**config.mk**
```make
export PLATFORM = asap7
export DESIGN_NAME = piso_serializer_flat
export DESIGN_NICKNAME = d
export VERILOG_FILES = /design/src/rtl/piso_serializer_pkg.sv /design/src/rtl/piso_serializer_if.sv /design/src/rtl/piso_beat_counter.sv /design/src/rtl/piso_serializer.sv /design/src/flat_wrapper.sv
export SDC_FILE = /design/constraint.sdc
export NUM_CORES = 1
export LEC_CHECK = 0
export ABC_CLOCK_PERIOD_IN_PS = 730
export BUFFER_PORTS_ARGS = -buffer_cell BUFx2_ASAP7_75t_R
export CAP_MARGIN = 5
export CORE_ASPECT_RATIO = 0.8
export CORE_UTILIZATION = 40
export CORNER = TC
export CTS_CLUSTER_DIAMETER = 8
export DETAILED_ROUTE_END_ITERATION = 16
export GPL_ROUTABILITY_DRIVEN = 0
export PLACE_DENSITY_LB_ADDON = 0.25
export SYNTH_ARGS = -nofsm -noshare
export SYNTH_HDL_FRONTEND = slang
export SYNTH_HIERARCHICAL = 1
export SYNTH_MINIMUM_KEEP_SIZE = 0
export SYNTH_SLANG_ARGS = --single-unit
```
**constraint.sdc**
```tcl
# times in ps, capacitances in fF
create_clock -name clk -period 730 [get_ports clk]
set_input_delay 109.5 -clock clk [delete_from_list [all_inputs] [get_ports clk]]
set_output_delay 109.5 -clock clk [all_outputs]
set_load 5 [all_outputs]
```
**src/rtl/piso_serializer_pkg.sv**
```systemverilog
// Shared constants and state encoding for the parallel-in/serial-out serializer.
package piso_serializer_pkg;

  localparam int unsigned PISO_DATA_WIDTH = 16;
  localparam int unsigned PISO_NUM_REGS   = 8;

  typedef enum logic {
    IDLE,
    SHIFT
  } piso_state_e;

endpackage

```
**src/rtl/piso_serializer_if.sv**
```systemverilog
// Parallel-vector and serial-stream handshake bundle for piso_serializer.
// sLast exists only when PISO_LAST_EN is defined.
interface piso_serializer_if
  import piso_serializer_pkg::*;
#(
  parameter int unsigned NUM_REGS   = PISO_NUM_REGS,
  parameter int unsigned DATA_WIDTH = PISO_DATA_WIDTH
);

  logic [NUM_REGS-1:0][DATA_WIDTH-1:0] pDataIn;
  logic                                pValid;
  logic                                pReady;
  logic [DATA_WIDTH-1:0]               serialDataOut;
  logic                                sValid;
  logic                                sReady;
`ifdef PISO_LAST_EN
  logic                                sLast;

  modport master (
    output pDataIn, pValid, sReady,
    input  pReady, serialDataOut, sValid, sLast
  );

  modport slave (
    input  pDataIn, pValid, sReady,
    output pReady, serialDataOut, sValid, sLast
  );
`else
  modport master (
    output pDataIn, pValid, sReady,
    input  pReady, serialDataOut, sValid
  );

  modport slave (
    input  pDataIn, pValid, sReady,
    output pReady, serialDataOut, sValid
  );
`endif

endinterface

```
**src/rtl/piso_beat_counter.sv**
```systemverilog
// Loadable down-counter tracking words remaining in the current vector; saturates at 0.
module piso_beat_counter #(
  parameter  int unsigned NUM_REGS = 8,
  localparam int unsigned CW       = $clog2(NUM_REGS)
) (
  input  logic          clk,
  input  logic          rst,
  input  logic          load,
  input  logic          dec,
  output logic [CW-1:0] count,
  output logic          zero
);

  assign zero = (count == '0);

  always_ff @(posedge clk) begin
    if (rst) begin
      count <= '0;
    end else if (load) begin
      count <= CW'(NUM_REGS - 1);
    end else if (dec && !zero) begin
      count <= count - CW'(1);
    end
  end

endmodule

```
**src/rtl/piso_serializer.sv**
```systemverilog
// Parallel-in/serial-out converter: word NUM_REGS-1 is emitted first, word 0 last.
// Define PISO_LAST_EN to add the registered sLast output.
module piso_serializer
  import piso_serializer_pkg::*;
#(
  parameter int unsigned NUM_REGS   = PISO_NUM_REGS,
  parameter int unsigned DATA_WIDTH = PISO_DATA_WIDTH
) (
  input logic              clk,
  input logic              rst,
  piso_serializer_if.slave bus
);

  localparam int unsigned CW = $clog2(NUM_REGS);

  piso_state_e                         state;
  logic [NUM_REGS-1:0][DATA_WIDTH-1:0] shreg;
  logic                                svalid;
  logic [CW-1:0]                       count;
  logic                                cnt_zero;
  logic                                p_ready;
  logic                                accept;
  logic                                beat;

  assign p_ready = !rst && ((state == IDLE) ||
                            (state == SHIFT && cnt_zero && bus.sReady));
  assign accept  = bus.pValid && p_ready;
  assign beat    = svalid && bus.sReady;

  assign bus.pReady        = p_ready;
  assign bus.sValid        = svalid;
  assign bus.serialDataOut = shreg[NUM_REGS-1];

  piso_beat_counter #(.NUM_REGS(NUM_REGS)) u_beat_counter (
    .clk   (clk),
    .rst   (rst),
    .load  (accept),
    .dec   (beat),
    .count (count),
    .zero  (cnt_zero)
  );

  // The top buffer word is the output register; shifting zeros in means the
  // last beat leaves serialDataOut at 0 when no new vector follows.
  always_ff @(posedge clk) begin
    if (rst) begin
      state  <= IDLE;
      shreg  <= '0;
      svalid <= 1'b0;
    end else begin
      unique case (state)
        IDLE: begin
          if (accept) begin
            shreg  <= bus.pDataIn;
            svalid <= 1'b1;
            state  <= SHIFT;
          end
        end
        SHIFT: begin
          if (bus.sReady) begin
            if (accept) begin
              shreg <= bus.pDataIn;
            end else begin
              shreg <= {shreg[NUM_REGS-2:0], DATA_WIDTH'(0)};
              if (cnt_zero) begin
                svalid <= 1'b0;
                state  <= IDLE;
              end
            end
          end
        end
        default: state <= IDLE;
      endcase
    end
  end

`ifdef PISO_LAST_EN
  logic slast;

  always_ff @(posedge clk) begin
    if (rst) begin
      slast <= 1'b0;
    end else if (accept) begin
      slast <= 1'b0;
    end else if (beat) begin
      slast <= (count == CW'(1));
    end
  end

  assign bus.sLast = slast;
`endif

endmodule

```
**src/flat_wrapper.sv**
```systemverilog
// flat-port wrapper written by rule: the top's interface ports become plain ports
module piso_serializer_flat import piso_serializer_pkg::*;
#(
  parameter int unsigned NUM_REGS   = PISO_NUM_REGS,
  parameter int unsigned DATA_WIDTH = PISO_DATA_WIDTH
)
  (clk, rst, bus_pDataIn, bus_pValid, bus_sReady, bus_pReady, bus_serialDataOut, bus_sValid);
  piso_serializer_if #(.NUM_REGS(NUM_REGS), .DATA_WIDTH(DATA_WIDTH)) bus_i ();
  input logic clk;
  input logic rst;
  input wire logic [$bits(bus_i.pDataIn)-1:0] bus_pDataIn;
  input wire logic [$bits(bus_i.pValid)-1:0] bus_pValid;
  input wire logic [$bits(bus_i.sReady)-1:0] bus_sReady;
  output wire logic [$bits(bus_i.pReady)-1:0] bus_pReady;
  output wire logic [$bits(bus_i.serialDataOut)-1:0] bus_serialDataOut;
  output wire logic [$bits(bus_i.sValid)-1:0] bus_sValid;
  assign bus_i.pDataIn = bus_pDataIn;
  assign bus_i.pValid = bus_pValid;
  assign bus_i.sReady = bus_sReady;
  assign bus_pReady = bus_i.pReady;
  assign bus_serialDataOut = bus_i.serialDataOut;
  assign bus_sValid = bus_i.sValid;
  piso_serializer #(.NUM_REGS(NUM_REGS), .DATA_WIDTH(DATA_WIDTH)) u_core (.clk(clk), .rst(rst), .bus(bus_i));
endmodule
```
==> results.txt, run 1 <==
----------------------------------------------------
[Run status]
  Status ... complete, no violations

[STA]
  Period utilisation layout ... 60.2%
  Number of pins with negative max-slew slack in the final report ... 0
  Transition time of the tightest slew-check pin ... 308 ps
  Unrepaired setup endpoints after global routing ... false
  Layout Skew ... 5.51 ps
  Top achievable clock speed ... 2.28 GHz
  Relative slew slack ... 3.62%
  Endpoints failing setup ... 0
  Setup_tns ... 0 ps
  Final period demand of the worst path ... 439 ps
  Number of hold violations in the final report ... 0

[Yosys]
  Net count after synthesis ... 879
  Summed instance area of the synthesized netlist ... 100 um^2
  Count of yosys warnings during synthesis ... 34
  Per-instance average area after synthesis ... 0.134 um^2
  Cell count after synthesis ... 747

[Floorplanning]
  Height of the chip ... 16.2 um
  Chip width ... 19.7 um
  Initial Utilization ... 40.5%
  Core Area ... 248 um^2
  Die ar. ... 319 um^2
  Ports placed on the boundary ... 150
  Number of cell rows ... 52

[Setup path]
  Worst Setup Path Type ... reg2out
  Source of the worst register-to-register timing path ... u_core/state$_SDFF_PP0_
  Worst Setup Start Kind ... register
  Launch point of the worst path ... u_core/state$_SDFF_PP0_
  Arr. time, crit path ... 330 ps
  Crit-path max FO ... 114
  Number of cell instances on the worst register-to-register path ... 5
  Critical Path End Type ... primary output
  Worst EP required ... 621 ps

[Power and ir drop]
  Leakage power total ... 0.0938 uW
  Peak supply drop ... 1620 uV
  Overall Power ... 634 uW
  Total power density per cell area ... 5580 mW/mm^2

[Drt]
  Detailed-routed wire length on M4 ... 210 um
  Via density ... 8.07
  Routed length per placed instance ... 2.57 um
  Violation count after the first detailed-route iteration ... 405
  Sum of routed wire segments on M2 ... 1.02 mm
  Total via count in the routed design ... 7,552
  Detail Route Antenna Nets ... 0
  Count of TritonRoute iterations in the first routing pass ... 4
  Post-route DRC violation count ... 0
  Routed M3 length ... 1.10 mm
  Total length of routed wires ... 2.41 mm

[CTS]
  Number of hold buffers added after CTS ... 0
  Longest Clk Path Bufs ... 2
  Total setup buffers inserted after CTS ... 0
  Post-CTS sizing ... 0
  Insertion delay of the later-clocked pin in the worst-skew pair ... 84 ps
  Number of sinks on the clock net ... 133
  Number of buffers created by CTS ... 17
  Maximum level of the CTS H-tree ... 4
  Worst-path clk slew ... 16 ps
  Clock tree from TritonCTS ... done
  Clk root buf ... BUFx4_ASAP7_75t_R

[GRT]
  First-pass GRT wire length ... 3.65 mm
  Total grt overflow ... 0
  Largest net degree at the start of global routing ... 117
  Total global routing track utilization ... 9.00%
  Vias in the first global route ... 6,786

[Hold path]
  Type of the tightest min-delay check ... in2reg
  Worst hold path cell count ... 2
  Worst Min Path Start ... bus_pDataIn[13]

[Layout]
  Number of nets in the final layout ... 951
  Count of antenna diodes in the layout ... 0
  Share of post-route cells with drive strength above 1 ... 51.3%
  Relative area change from synthesis to final layout ... 13.2%

[Placement]
  Count of input and output buffers ... 149
  Post-DP HPWL ... 1.47 mm

[Flow run]
  Number of max-capacitance violations reported ... 0

----------------------------------------------------
==> where the power goes <==
part | internal (uW) | switching, uW | total [uW]
logic | 55.1 | 54.1 | 109
clock network | 170 | 97.8 | 268
registers | 243 | 13.5 | 257
==> per-layer routing <==
layer	up-vias	GRT usage, %	part of all wire (%)
M5	0	2.37	3.0
M2	4118	22.0	42
M6	0	0	0
M1	2887	-	-
M4	85	3.12	8.7
M7	-	0	0
M3	462	16.6	46
==> per-stage QoR <==
step	std cells	hold WS, ps	area [um^2]	util [%]	worst slack (ps)
2_1_floorplan	747	61.8	100	-	425
3_3_place_gp	904	65.7	107	43.2	248
3_5_place_dp	904	66.7	107	43.2	248
4_1_cts	936	43.7	114	45.8	261
5_1_grt	936	42.1	114	45.8	266
6_report	936	46.8	114	45.8	291
==> worst max-delay path: stages (launching register included) <==
cell and delay [ps]:
DFFHQNx3_ASAP7_75t_R 71, BUFx6f_ASAP7_75t_R 76, NOR2x1_ASAP7_75t_R 50, NOR2x1_ASAP7_75t_R 16, BUFx2_ASAP7_75t_R 30
==> state kept, by name, indices dropped and copies added, names as in the netlist <==
register                     cells
u_core/bus.sValid                1
u_core/bus.serialDataOut        16
u_core/shreg                   112
u_core/state                     1
u_core/u_beat_counter/count      3
==> area by class of cell <==
type / instances / area, um^2
fill: 1281 / 134
multi-input combinational: 376 / 47.4
sequential: 133 / 38.8
timing repair buffer: 157 / 11.9
inverter: 134 / 5.93
clock buffer: 24 / 5.64
tap: 104 / 3.03
clock inverter: 8 / 0.991
==> cells in the final DEF (no fill, tap or decap), types with 2 or more instances in the layout <==
master,instances
AOI21x1_ASAP7_75t_R,2
DFFHQNx1_ASAP7_75t_R,132
BUFx24_ASAP7_75t_R,4
BUFx3_ASAP7_75t_R,4
NOR2x1_ASAP7_75t_R,114
INVx5_ASAP7_75t_R,4
AND2x2_ASAP7_75t_R,2
AO21x1_ASAP7_75t_R,2
BUFx2_ASAP7_75t_R,149
OA211x2_ASAP7_75t_R,114
OA21x2_ASAP7_75t_R,2
BUFx6f_ASAP7_75t_R,3
INVx1_ASAP7_75t_R,130
INVx2_ASAP7_75t_R,3
BUFx10_ASAP7_75t_R,19
NAND2x1_ASAP7_75t_R,2
INVx3_ASAP7_75t_R,3
AOI211x1_ASAP7_75t_R,2
AO22x1_ASAP7_75t_R,16
AO222x2_ASAP7_75t_R,112
AND3x1_ASAP7_75t_R,2
==> final timing paths <==
kind	to	slack [ps]
setup / recovery	bus_pReady	291
hold / removal	u_core/shreg[13]$_SDFFE_PP0P_	47
setup reg to reg	u_core/shreg[29]$_SDFFE_PP0P_	315
hold reg to reg	u_core/shreg[0]$_SDFFE_PP0P_	66
Note: power is estimated with default switching activity, not from simulation.
==> inputs of run 2 (changes only) <==
--- a/config.mk
+++ b/config.mk
@@ -5,7 +5,7 @@
 export SDC_FILE = /design/constraint.sdc
 export NUM_CORES = 1
 export LEC_CHECK = 0
-export ABC_CLOCK_PERIOD_IN_PS = 730
+export ABC_CLOCK_PERIOD_IN_PS = 400
 export BUFFER_PORTS_ARGS = -buffer_cell BUFx2_ASAP7_75t_R
 export CAP_MARGIN = 5
 export CORE_ASPECT_RATIO = 0.8
==> constraint.sdc (replaced) <==
# times in ps, capacitances in fF
create_clock -name clk -period 400 [get_ports clk]
set_input_delay 60 -clock clk [delete_from_list [all_inputs] [get_ports clk]]
set_output_delay 60 -clock clk [all_outputs]
set_load 5 [all_outputs]
==> run 2 against run 1 <==
  * Critical path depth rose by 2
  * First-iteration DRC count down 9.9%
  * Cell count grew 2.5%
  * Via count grew 0.91%
==> results.txt, run 2 (synthesis results as in run 1) <==
----------------------------------------------------
[Power and ir drop]
  Combinational share of power ... 18.5%
  Leakage power total ... 0.0941 uW
  Peak supply drop ... 2760 uV
  Int Power ... 805 uW
  Fraction of power consumed by the clock network ... 38.3%
  Sw Pwr ... 284 uW
  Power share of the sequential group ... 43.1%
  Switching power share of the total ... 26.1%
  Total power density per cell area ... 9530 mW/mm^2

[CTS]
  Insertion delay of the later-clocked pin in the worst-skew pair ... 84 ps
  Worst-path clk slew ... 15 ps
  Total setup buffers inserted after CTS ... 0
  Clk root buf ... BUFx4_ASAP7_75t_R
  Maximum level of the CTS H-tree ... 4
  Number of sinks on the clock net ... 133
  Longest Clk Path Bufs ... 2
  Number of buffers created by CTS ... 17
  Post-CTS sizing ... 0
  Clock tree from TritonCTS ... done

[STA]
  Layout Skew ... 4.66 ps
  Final period demand of the worst path ... 399 ps
  Period utilisation layout ... 99.7%
  Top achievable clock speed ... 2.51 GHz
  Unrepaired setup endpoints after global routing ... false
  Transition time of the tightest slew-check pin ... 271 ps
  Setup_tns ... 0 ps
  Endpoints failing setup ... 0
  Number of pins with negative max-slew slack in the final report ... 0
  Minimum hold slack ... 14.7 ps
  Relative slew slack ... 15.3%
  Number of hold violations in the final report ... 0

[GRT]
  First-pass GRT wire length ... 3.66 mm
  Vias in the first global route ... 6,907
  Total grt overflow ... 0
  Total global routing track utilization ... 9.06%
  Largest net degree at the start of global routing ... 116

[Floorplanning]
  Die ar. ... 319 um^2
  Height of the chip ... 16.2 um
  Core Area ... 248 um^2
  Chip width ... 19.7 um
  Number of cell rows ... 52
  Initial Utilization ... 40.5%
  Ports placed on the boundary ... 150

[Hold path]
  Worst hold path cell count ... 3
  Type of the tightest min-delay check ... in2reg

[Drt]
  Post-route DRC violation count ... 0
  Via density ... 7.95
  Violation count after the first detailed-route iteration ... 365
  Sum of routed wire segments on M2 ... 966 um
  Total via count in the routed design ... 7,621
  Routed M3 length ... 1.15 mm
  Detailed-routed wire length on M4 ... 220 um
  Total length of routed wires ... 2.41 mm
  Routed length per placed instance ... 2.52 um
  Count of TritonRoute iterations in the first routing pass ... 7
  Detail Route Antenna Nets ... 0

[Setup path]
  Worst Setup Start Kind ... register
  CP cell instances ... AND3x1, AND2x2, NAND3x1, BUFx6f, AO222x2, OA211x2
  Critical Path End Type ... register
  Worst EP required ... 476 ps
  Worst Setup Path Type ... reg2reg
  Arr. time, crit path ... 474 ps
  Critical-path top delay cell ... AO222x2_ASAP7_75t_R
  Crit-path max FO ... 92
  Biggest cell delay along the critical path ... 91 ps
  Number of cell instances on the worst register-to-register path ... 6

[Layout]
  Count of antenna diodes in the layout ... 0
  Number of inserted filler cells in the final layout ... 1,197
  Highest-count cells in the layout ignoring fill and taps ... 170 x BUFx2_ASAP7_75t_R, 132 x DFFHQNx1_ASAP7_75t_R, 130 x INVx1_ASAP7_75t_R
  Relative area change from synthesis to final layout ... 13.8%
  Most frequent standard cell in the layout excluding fill and tap cells ... BUFx2_ASAP7_75t_R
  Share of post-route cells with drive strength above 1 ... 52.6%
  Count of placed standard cells in the final layout, fillers left out ... 959
  Number of flip-flops under the largest register name ... 112
  Number of nets in the final layout ... 974
  Largest reg by FF count ... u_core/shreg
  End-of-flow core utilization ... 46.1%

[Placement]
  Count of input and output buffers ... 149
  Post-DP HPWL ... 1.51 mm
  Placed Cells ... 909

[Run status]
  Status ... complete, no violations

[Flow run]
  Number of max-capacitance violations reported ... 0

----------------------------------------------------
==> run 2: power by group through the flow <==
stage | combinational [uW] | clock (uW) | sequential, uW
final | 202 | 417 | 470
after global routing | 211 | 435 | 471
after CTS | 201 | 422 | 470
after detailed placement | 198 | 0 | 481
after global placement | 198 | 0 | 481
after floorplan | 168 | 0 | 478
==> run 2: final timing paths <==
check,from,slack (ps),endpoint
worst max-delay path,u_core/u_beat_counter/count[2]$_SDFFE_PP0P_,1,u_core/shreg[37]$_SDFFE_PP0P_
worst min-delay path,bus_pDataIn[6],15,u_core/shreg[6]$_SDFFE_PP0P_
worst max register to register,u_core/u_beat_counter/count[2]$_SDFFE_PP0P_,1,u_core/shreg[37]$_SDFFE_PP0P_
worst min register to register,u_core/shreg[8]$_SDFFE_PP0P_,67,u_core/shreg[8]$_SDFFE_PP0P_
==> run 2: through the flow <==
| step | area, um^2 | power [uW] | setup slack [ps] |
|---|---|---|---|
| 2_1_floorplan | 100 | 646 | 115 |
| 3_3_place_gp | 108 | 679 | 72.9 |
| 3_5_place_dp | 108 | 679 | 70.3 |
| 4_1_cts | 114 | 1090 | 27.7 |
| 5_1_grt | 114 | 1120 | 23.1 |
| 6_report | 114 | 1090 | 1.23 |
==> run 2: per-layer routing <==
metal	global-route usage (%)	share of wire (%)	vias up
M1	-	-	2933
M2	21.1	40	4126
M3	17.4	47	476
M4	3.18	9.1	86
M5	2.65	3.4	0
M6	0	0	0
M7	0	0	-
==> run 2: worst max-delay path: cells and delay by family (launching register included) <==
family | cells | cell delay [ps]
buffers and inverters | 1 | 30
DFF | 1 | 69
and+or+nand+nor | 3 | 81
AOI/OAI and AO/OA | 2 | 128
==> run 2: cell type report <==
type	instances	area [um^2]	area share [%]
clock buffer	28	5.04	4.41
tap	104	3.03	2.65
clock inverter	4	0.321	0.281
timing repair buffer	180	13.7	12.0
multi-input combinational	376	47.4	41.5
sequential	133	38.8	34.0
inverter	134	5.93	5.19
==> run 2: what timing repair did <==
item | in CTS | in global routing
setup endpoints to repair | 0 | 0
hold buffers | 17 | 1
endpoints found under the hold margin | 19 | 1
==> inputs of run 3 (changes only) <==
--- a/config.mk
+++ b/config.mk
@@ -17,6 +17,4 @@
 export PLACE_DENSITY_LB_ADDON = 0.25
 export SYNTH_ARGS = -nofsm -noshare
 export SYNTH_HDL_FRONTEND = slang
-export SYNTH_HIERARCHICAL = 1
-export SYNTH_MINIMUM_KEEP_SIZE = 0
 export SYNTH_SLANG_ARGS = --single-unit
==> run 3 against run 2 <==
  * Critical path depth down 2
  * Cell count grew 12%
  * Via count up 6.4%
  * Worst setup slack improved by 42 ps
  * Critical path type is now reg2out
  * Largest cell class unchanged
  * Highest routed layer unchanged
==> results.txt, run 3 <==
----------------------------------------------------
[Layout]
  Relative area change from synthesis to final layout ... 9.98%
  Count of antenna diodes in the layout ... 0
  Highest-count cells in the layout ignoring fill and taps ... 151 x BUFx2_ASAP7_75t_R, 133 x DFFHQNx1_ASAP7_75t_R, 130 x AND4x1_ASAP7_75t_R
  Largest reg by FF count ... u_core.shreg
  End-of-flow core utilization ... 44.5%
  Most frequent standard cell in the layout excluding fill and tap cells ... BUFx2_ASAP7_75t_R
  Number of flip-flops under the largest register name ... 112
  Number of nets in the final layout ... 1,093
  Final cell area excluding filler cells ... 119 um^2
  Share of post-route cells with drive strength above 1 ... 40.8%
  Number of inserted filler cells in the final layout ... 1,404
  Count of placed standard cells in the final layout, fillers left out ... 1,078

[Setup path]
  Arr. time, crit path ... 296 ps
  Crit-path max FO ... 6
  Worst EP required ... 340 ps
  Worst Setup Start Kind ... register
  Source of the worst register-to-register timing path ... u_core.state$_SDFF_PP0_
  Reg2reg end ... u_core.shreg[87]$_SDFFE_PP0P_
  Worst Setup Path Type ... reg2out
  Critical Path End Type ... primary output
  Flop2flop setup slack ... 72 ps
  Number of cell instances on the worst register-to-register path ... 5

[Yosys]
  Cells taking the most area after synthesis ... DFFHQNx1_ASAP7_75t_R 36%, AND4x1_ASAP7_75t_R 12%, NOR2x1_ASAP7_75t_R 9.3%
  Summed instance area of the synthesized netlist ... 108 um^2
  Fraction of registers with async set/reset ... 0%
  Proportion of synthesized chip area in sequential cells ... 35.8%
  Most instantiated library cell after synthesis ... DFFHQNx1_ASAP7_75t_R
  Top cell type's share of synthesized area ... 35.8%
  Cell count after synthesis ... 889
  Number of distinct standard cells referenced by the synthesized netlist ... 24
  Primary FF master, synth ... DFFHQNx1_ASAP7_75t_R
  Number of synthesized register bits ... 133
  Per-instance average area after synthesis ... 0.122 um^2
  Count of yosys warnings during synthesis ... 1
  Net count after synthesis ... 1,021
  Post-synth top cells ... 133 x DFFHQNx1_ASAP7_75t_R, 130 x AND4x1_ASAP7_75t_R, 115 x NOR2x1_ASAP7_75t_R, 100 x AND2x2_ASAP7_75t_R, 97 x AND3x1_ASAP7_75t_R
  Cell taking the most area after synthesis ... DFFHQNx1_ASAP7_75t_R

[Floorplanning]
  Number of cell rows ... 54
  Ports placed on the boundary ... 150
  Chip width ... 20.4 um
  Initial Utilization ... 40.5%
  Height of the chip ... 16.7 um
  Die ar. ... 341 um^2
  Core Area ... 268 um^2

[CTS]
  Clock tree from TritonCTS ... done
  Number of hold buffers added after CTS ... 0
  Worst-path clk slew ... 15 ps
  Post-CTS sizing ... 0
  Maximum level of the CTS H-tree ... 4
  Number of sinks on the clock net ... 133
  Longest Clk Path Bufs ... 2
  Insertion delay of the later-clocked pin in the worst-skew pair ... 84 ps
  Number of buffers created by CTS ... 17
  Total setup buffers inserted after CTS ... 0
  Clk root buf ... BUFx4_ASAP7_75t_R

[Drt]
  Violation count after the first detailed-route iteration ... 226
  Routed M3 length ... 1.16 mm
  Total via count in the routed design ... 8,109
  Post-route DRC violation count ... 0
  Top routing layer in use ... M5
  Total length of routed wires ... 2.59 mm
  Sum of routed wire segments on M2 ... 1.09 mm
  Count of TritonRoute iterations in the first routing pass ... 4
  Via density ... 7.52
  Detailed-routed wire length on M4 ... 262 um
  Detail Route Antenna Nets ... 0
  Routed length per placed instance ... 2.40 um

[Power and ir drop]
  Overall Power ... 1020 uW
  Total power density per cell area ... 8590 mW/mm^2
  Peak supply drop ... 3000 uV
  Leakage power total ... 0.117 uW

[STA]
  Setup_tns ... 0 ps
  Number of pins with negative max-slew slack in the final report ... 0
  Transition time of the tightest slew-check pin ... 251 ps
  Final period demand of the worst path ... 356 ps
  Layout Skew ... 4.92 ps
  Relative slew slack ... 21.6%
  Period utilisation layout ... 89.1%
  Endpoints failing setup ... 0
  Unrepaired setup endpoints after global routing ... false
  Top achievable clock speed ... 2.81 GHz
  Number of hold violations in the final report ... 0

[Placement]
  Placed Cells ... 1,050
  Placed instance area ... 114 um^2
  Post-DP HPWL ... 1.68 mm
  Count of input and output buffers ... 149

[GRT]
  First-pass GRT wire length ... 3.94 mm
  Total grt overflow ... 0
  Total global routing track utilization ... 9.10%
  Largest net degree at the start of global routing ... 100
  Vias in the first global route ... 7,601

[Hold path]
  Worst Min Path Start ... bus_pValid
  Worst hold path cell count ... 2
  End point of the most critical hold path ... u_core.u_beat_counter.count[2]$_SDFFE_PP0P_
  Type of the tightest min-delay check ... in2reg

[Run status]
  Status ... complete, no violations

[Flow run]
  Number of max-capacitance violations reported ... 0

----------------------------------------------------
run 3: cells by family after synthesis:
kind of cell | after synthesis | synth area share (%)
buffers and inverters | 151 | 11.0
AOI/OAI and AO/OA | 46 | 5.06
and+or+nand+nor | 559 | 48.1
DFF | 133 | 35.8
run 3: worst max path at each step:
stage	start	slack (ps)	to	depth (start not counted)
global placement	rst	72	u_core.shreg[8]$_SDFFE_PP0P_	5
finish	u_core.u_beat_counter.count[0]$_SDFFE_PP0P_	44	bus_pReady	4
floorplan	bus_sReady	132	u_core.shreg[16]$_SDFFE_PP0P_	8
CTS	u_core.u_beat_counter.count[0]$_SDFFE_PP0P_	43	bus_pReady	4
global route	u_core.u_beat_counter.count[0]$_SDFFE_PP0P_	30	bus_pReady	4
detailed placement	rst	70	u_core.shreg[11]$_SDFFE_PP0P_	5
run 3: power by group:
part | total [uW] | switching (uW) | leakage (uW) | internal, uW
clock | 388 | 154 | 0.00689 | 234
sequential | 452 | 13.9 | 0.0297 | 438
combinational | 183 | 101 | 0.0799 | 82.3
run 3: routing by layer:
| layer | up-vias | global-route usage (%) |
|---|---|---|
| M2 | 4285 | 22.7 |
| M7 | - | 0 |
| M5 | 0 | 2.33 |
| M1 | 3238 | - |
| M4 | 94 | 3.38 |
| M3 | 492 | 16.3 |
| M6 | 0 | 0 |
run 3: cell type report:
type                       instances  area (um^2)  share of cell area [%]
multi-input combinational        605         57.7                    48.4
inverter                          40         1.79                    1.50
tap                              108         3.15                    2.64
clock inverter                     2        0.146                   0.122
sequential                       133         38.8                    32.5
timing repair buffer             164         13.0                    10.9
clock buffer                      26         4.64                    3.89
run 3: critical path, cell delays in order, from the launching register on:
cell and delay (ps):
DFFHQNx1_ASAP7_75t_R 63, AND4x1_ASAP7_75t_R 64, NOR2x1_ASAP7_75t_R 26, NOR2x1_ASAP7_75t_R 20, BUFx2_ASAP7_75t_R 37
run 3: metrics by stage:
step | hold slack (ps) | setup WS (ps)
final | 17.1 | 43.6
after detailed placement | 67.3 | 69.7
after floorplan | 65.8 | 132
after CTS | 14.6 | 42.7
after global placement | 66.9 | 71.6
after global routing | 13.2 | 30.5
